**src/rtl/pim_input_buffer.sv**
```systemverilog
// pim_input_buffer: ping-pong buffer assembling 32x32b bus words into 1024b PIM input vectors.
module pim_input_buffer (
  input  logic          clk_i,
  input  logic          rst_ni,
  input  logic          clear_i,
  input  logic          store_en_i,
  input  logic [4:0]    store_cnt_i,
  input  logic [31:0]   store_data_i,
  output logic          store_ready_o,
  output logic          pim_in_valid_o,
  input  logic          pim_in_ack_i,
  output logic [1023:0] pim_input_o,
  output logic          seq_err_o,
  output logic          ovf_err_o
);
  logic [1023:0] r_bank [2];
  logic          r_wr_ptr, r_rd_ptr, r_seq_err, r_ovf_err;
  logic [1:0]    r_full_cnt;
  logic [4:0]    r_exp_cnt;
  logic          w_accept, w_commit, w_ack, w_seq, w_ovf;

  assign store_ready_o  = r_full_cnt != 2'd2;
  assign pim_in_valid_o = r_full_cnt != 2'd0;
  assign pim_input_o    = pim_in_valid_o ? r_bank[r_rd_ptr] : '0;
  assign seq_err_o      = r_seq_err;
  assign ovf_err_o      = r_ovf_err;
  assign w_accept = store_en_i && store_ready_o && store_cnt_i == r_exp_cnt;
  assign w_commit = w_accept && store_cnt_i == 5'd0;
  assign w_ack    = pim_in_ack_i && pim_in_valid_o;
  assign w_seq    = store_en_i && store_ready_o && store_cnt_i != r_exp_cnt;
  assign w_ovf    = store_en_i && !store_ready_o;

  // index k lands in group 31-k, i.e. bits [32k+31:32k]
  always_ff @(posedge clk_i or negedge rst_ni)
    if (!rst_ni) begin
      r_bank[0] <= '0;
      r_bank[1] <= '0;
    end else if (!clear_i && w_accept)
      r_bank[r_wr_ptr][{store_cnt_i, 5'd0} +: 32] <= store_data_i;

  always_ff @(posedge clk_i or negedge rst_ni)
    if (!rst_ni) begin
      r_wr_ptr   <= 1'b0;
      r_rd_ptr   <= 1'b0;
      r_full_cnt <= 2'd0;
      r_exp_cnt  <= 5'd31;
      r_seq_err  <= 1'b0;
      r_ovf_err  <= 1'b0;
    end else if (clear_i) begin
      r_wr_ptr   <= 1'b0;
      r_rd_ptr   <= 1'b0;
      r_full_cnt <= 2'd0;
      r_exp_cnt  <= 5'd31;
      r_seq_err  <= 1'b0;
      r_ovf_err  <= 1'b0;
    end else begin
      if (w_accept)
        r_exp_cnt <= w_commit ? 5'd31 : r_exp_cnt - 5'd1;
      else if (w_seq)
        r_exp_cnt <= 5'd31;
      if (w_commit)
        r_wr_ptr <= ~r_wr_ptr;
      if (w_ack)
        r_rd_ptr <= ~r_rd_ptr;
      r_full_cnt <= r_full_cnt + {1'b0, w_commit} - {1'b0, w_ack};
      if (w_seq)
        r_seq_err <= 1'b1;
      if (w_ovf)
        r_ovf_err <= 1'b1;
    end
endmodule

```
**config.mk**
```make
export PLATFORM = asap7
export DESIGN_NAME = pim_input_buffer
export DESIGN_NICKNAME = d
export VERILOG_FILES = /design/src/rtl/pim_input_buffer.sv
export SDC_FILE = /design/constraint.sdc
export NUM_CORES = 2
export LEC_CHECK = 0
export BUFFER_PORTS_ARGS = -buffer_cell BUFx4_ASAP7_75t_R
export CORE_AREA = 1 1 49.8 59.7
export CORNER = BC
export CTS_CLUSTER_SIZE = 40
export DETAILED_ROUTE_END_ITERATION = 8
export DIE_AREA = 0 0 50.8 60.7
export HOLD_SLACK_MARGIN = 2.0
export PLACE_DENSITY_LB_ADDON = 0.3
export SYNTH_ARGS = -nofsm -noshare
export SYNTH_HDL_FRONTEND = slang
export SYNTH_SLANG_ARGS = --single-unit
```
**constraint.sdc**
```tcl
# times in ps, capacitances in fF
create_clock -name clk_i -period 335 [get_ports clk_i]
set_input_delay 0 -clock clk_i [delete_from_list [all_inputs] [get_ports clk_i]]
set_output_delay 0 -clock clk_i [all_outputs]
set_load 2 [all_outputs]
```
==> flow_summary.json <==
{
  "status": "finished, violations left",
  "violations": "negative setup slack",
  "die_width_um": 50.80,
  "grt_util_m2_pct": 40.23,
  "critPathRequiredTime_ps": 335,
  "ys.flop_type": "DFFASRHQNx1",
  "cp_slowest_cell": "DFFASRHQNx1",
  "p_comb_share_pct": 6.8,
  "cts.sinks": 2059,
  "start_util_pct": 54.65,
  "fmaxAchievable_mhz": 2626,
  "worstPathCellList": "BUFx6f > BUFx6f > BUFx24 > NAND2x1 > OA211x2 > BUFx4",
  "m4_usage_pct": 8.567,
  "diodes": 0,
  "power_density_mw_per_mm2": 8863,
  "layout.nets": 13870,
  "use_m3_pct": 35.83,
  "tns_ps": -1240,
  "crit_buf_inv": 4,
  "io_buffers": 1069,
  "clockRootBuffer": "BUFx16f",
  "clock_skew_ps": 12.13,
  "htree_levels": 3,
  "remaining_drc_errors": 0,
  "synth_cells": 11040,
  "setup_viol": 45,
  "critPathMaxFanout": 104,
  "max_stage_delay_ps": 47,
  "ant_nets": 0,
  "whs_ps": 19.81,
  "synthArstFlopShare_pct": 100.0,
  "relSlewSlack_pct": 4.360,
  "min_period_over_period_pct": 113.7,
  "clock_latency_ps": 91,
  "grt-ovfl-total": 0,
  "dieHeight_um": 60.70,
  "synth_area_mm2": 0.001561,
  "num_io_pins": 1070,
  "grt_max_degree": 114,
  "cts_tree": "built",
  "rsz0062_at_grt": "true",
  "clk_pin_slew_ps": 16,
  "hold_viol": 0,
  "syn-mean-instance-area_um2": 0.1414,
  "fill_cells": 14050,
  "dieArea_mm2": 0.003084,
  "path_common_cell": "BUFx6f",
  "grt_pass1_vias": 101300,
  "path_class": "reg2out",
  "avgViaCountPerCell": 8.211,
  "routedWlPerCell_um": 3.326,
  "hold_path_class": "in2async",
  "finalWirelength_um": 48050,
  "worstPathArrival_ps": 381,
  "drtPass1Iterations": 5,
  "endpoint_kind": "output pin",
  "cts_made_buffers": 100,
  "critPathLaunchType": "register",
  "fin_ws_ps": -45.78,
  "drv_cap": 0,
  "seq_power_share_pct": 42.6,
  "post-dp-hpwl_um": 31350,
  "drt_iter0_drc": 3782,
  "drive_above_1_share_pct": 36.73,
  "yosysWarnings": 1,
  "tightest_slew_ps": 306.0,
  "grt_pass1_wl_um": 67540,
  "vdd_drop_max_mv": 9.047,
  "ys_ff_latch": 2059,
  "power_frac_clock_pct": 50.7,
  "core_area_mm2": 0.002857,
  "cts_max_path_buffers": 3,
  "crit_family": "buffers and inverters",
  "synth-seq-area-share_pct": 49.99,
  "routabilityCongestion": 0.6100,
  "min_period_ps": 380.8,
  "finalMaxSlewViolations": 0,
  "power.internal_uw": 11770,
  "sw_frac_of_total_pct": 26.51,
  "track_usage_pct": 17.95,
  "row_count": 217,
  "synth.distinct_cells": 37,
  "p_switching_uw": 4246,
  "p_leak_uw": 1.160,
  "top_usage_layer": "M2",
  "areaGrowthSynthToFinish_pct": 15.76,
  "vias": 118600
}
## cells in the final DEF, fill, tap and decap left out, types with 5 or more instances in the layout
cell / n
XNOR2x2: 7
BUFx4: 1067
AND2x2: 83
AND3x1: 16
OA21x2: 2032
OA211x2: 1024
OR3x1: 170
BUFx3: 251
OR4x2: 6
NAND2x1: 2183
INVx4: 9
BUFx12: 16
OR5x1: 12
OR2x2: 9
BUFx6f: 124
NAND2x2: 18
XNOR2x1: 5
OR5x2: 26
AOI21x1: 15
OR4x1: 10
BUFx8: 25
AND5x1: 5
BUFx2: 256
INVx3: 13
NOR2x1: 25
AO21x1: 716
TIEHIx1: 2059
DFFASRHQNx1: 2059
OAI21x1: 32
INVx1: 1480
BUFx24: 104
BUFx12f: 6
## power by group through the flow
stage               registers [uW]  logic (uW)  clock network, uW
floorplan                     6990         593                  0
global placement              6990         987                  0
detailed placement            7000         992                  0
CTS                           6820        1060               8090
global route                  6810        1130               8330
finish                        6820        1080               8120
## synth_stat cells, types with 25 or more instances
| cell | number | area share, % |
|---|---|---|
| OA21x2 | 2032 | 13 |
| NAND2x1 | 2201 | 12 |
| BUFx6f | 68 | 0.63 |
| OA211x2 | 1024 | 7.6 |
| DFFASRHQNx1 | 2059 | 50 |
| BUFx3 | 125 | 0.70 |
| INVx1 | 1480 | 4.1 |
| NOR2x1 | 25 | 0.14 |
| OR5x1 | 38 | 0.28 |
| AND2x2 | 83 | 0.47 |
| OAI21x1 | 32 | 0.24 |
| OR3x1 | 170 | 0.95 |
| BUFx2 | 860 | 4.0 |
| AO21x1 | 716 | 4.0 |
## metal layers
metal / vias to the layer above / wire (um)
M1: 39360 / -
M2: 66090 / 13440
M3: 12020 / 23180
M4: 1109 / 9507
M5: 30 / 1889
M6: 2 / 25
M7: - / 7
## path summary, 6_finish.rpt
path	from	endpoint	slack, ps	cells past startpoint
setup / recovery	r_rd_ptr$_DFFE_PN0P_	pim_input_o[185]	-46	6
hold / removal	rst_ni	r_bank[376]$_DFFE_PN0P_	20	7
setup reg to reg	r_full_cnt[1]$_DFF_PN0_	r_bank[1770]$_DFFE_PN0P_	7	8
hold reg to reg	r_bank[1871]$_DFFE_PN0P_	r_bank[1871]$_DFFE_PN0P_	40	1
max in group asynchronous	rst_ni	r_bank[779]$_DFFE_PN0P_	49	9
min in group clk_i	store_cnt_i[2]	r_bank[1583]$_DFFE_PN0P_	20	7
## cells by family after synthesis
logic type | Yosys count | share of synthesized area [%]
buffers and inverters | 2568 | 9.922
and+or+nand+nor | 2577 | 14.60
other | 1 | 0.002801
xor gates and xnor gates | 12 | 0.1279
AOI/OAI and AO/OA | 3825 | 25.36
DFF | 2059 | 49.99
## registers in the layout, summed over array words and instances, names as in the netlist
register and flops:
r_exp_cnt 5, ovf_err_o 1, r_rd_ptr 1, r_full_cnt 2, r_wr_ptr 1, seq_err_o 1
r_bank 2048
## worst register-to-register path: cells and delay by family (launching register included)
family	cells	stage delay, ps
flip-flops	1	50
buffers and inverters	4	92
AO/OA/AOI/OAI	2	57
AND/OR/NAND/NOR	2	110
## per-stage QoR
stage          total power [uW]  util (%)  area, um2  worst slack (ps)  cells
4_1_cts                   15980     63.17       1805           0.02814  14440
3_3_place_gp               7980     60.53       1729             36.52  14010
2_1_floorplan              7580         -       1651             89.61  13100
3_5_place_dp               7987     60.53       1729             28.64  14010
5_1_grt                   16280     63.27       1808            -6.822  14450
6_report                  16020     63.27       1808            -45.78  14450
## what timing repair did
action | 4_1_cts | 5_1_grt
pin swaps | 7 | 20
endpoints found under the hold margin | 2987 | 0
cloned | 0 | 3
gates resized for setup | 24 | 41
setup endpoints to repair | 1019 | 249
setup buffers | 10 | 3
hold buffers | 245 | 0
## final cells by class
class,count,area (um2),share of cell area (%)
Sequential cell,2059,780.5,43.18
Clock inverter,29,3.149,0.1742
Clock buffer,151,52.82,2.922
Tie cell,2059,90.06,4.982
Inverter,1481,64.79,3.585
Timing Repair Buffer,1710,172.4,9.539
Multi-Input combinational cell,6414,628.0,34.74
Tap cell,543,15.83,0.8760
Note: power is estimated with default switching activity, not from simulation.
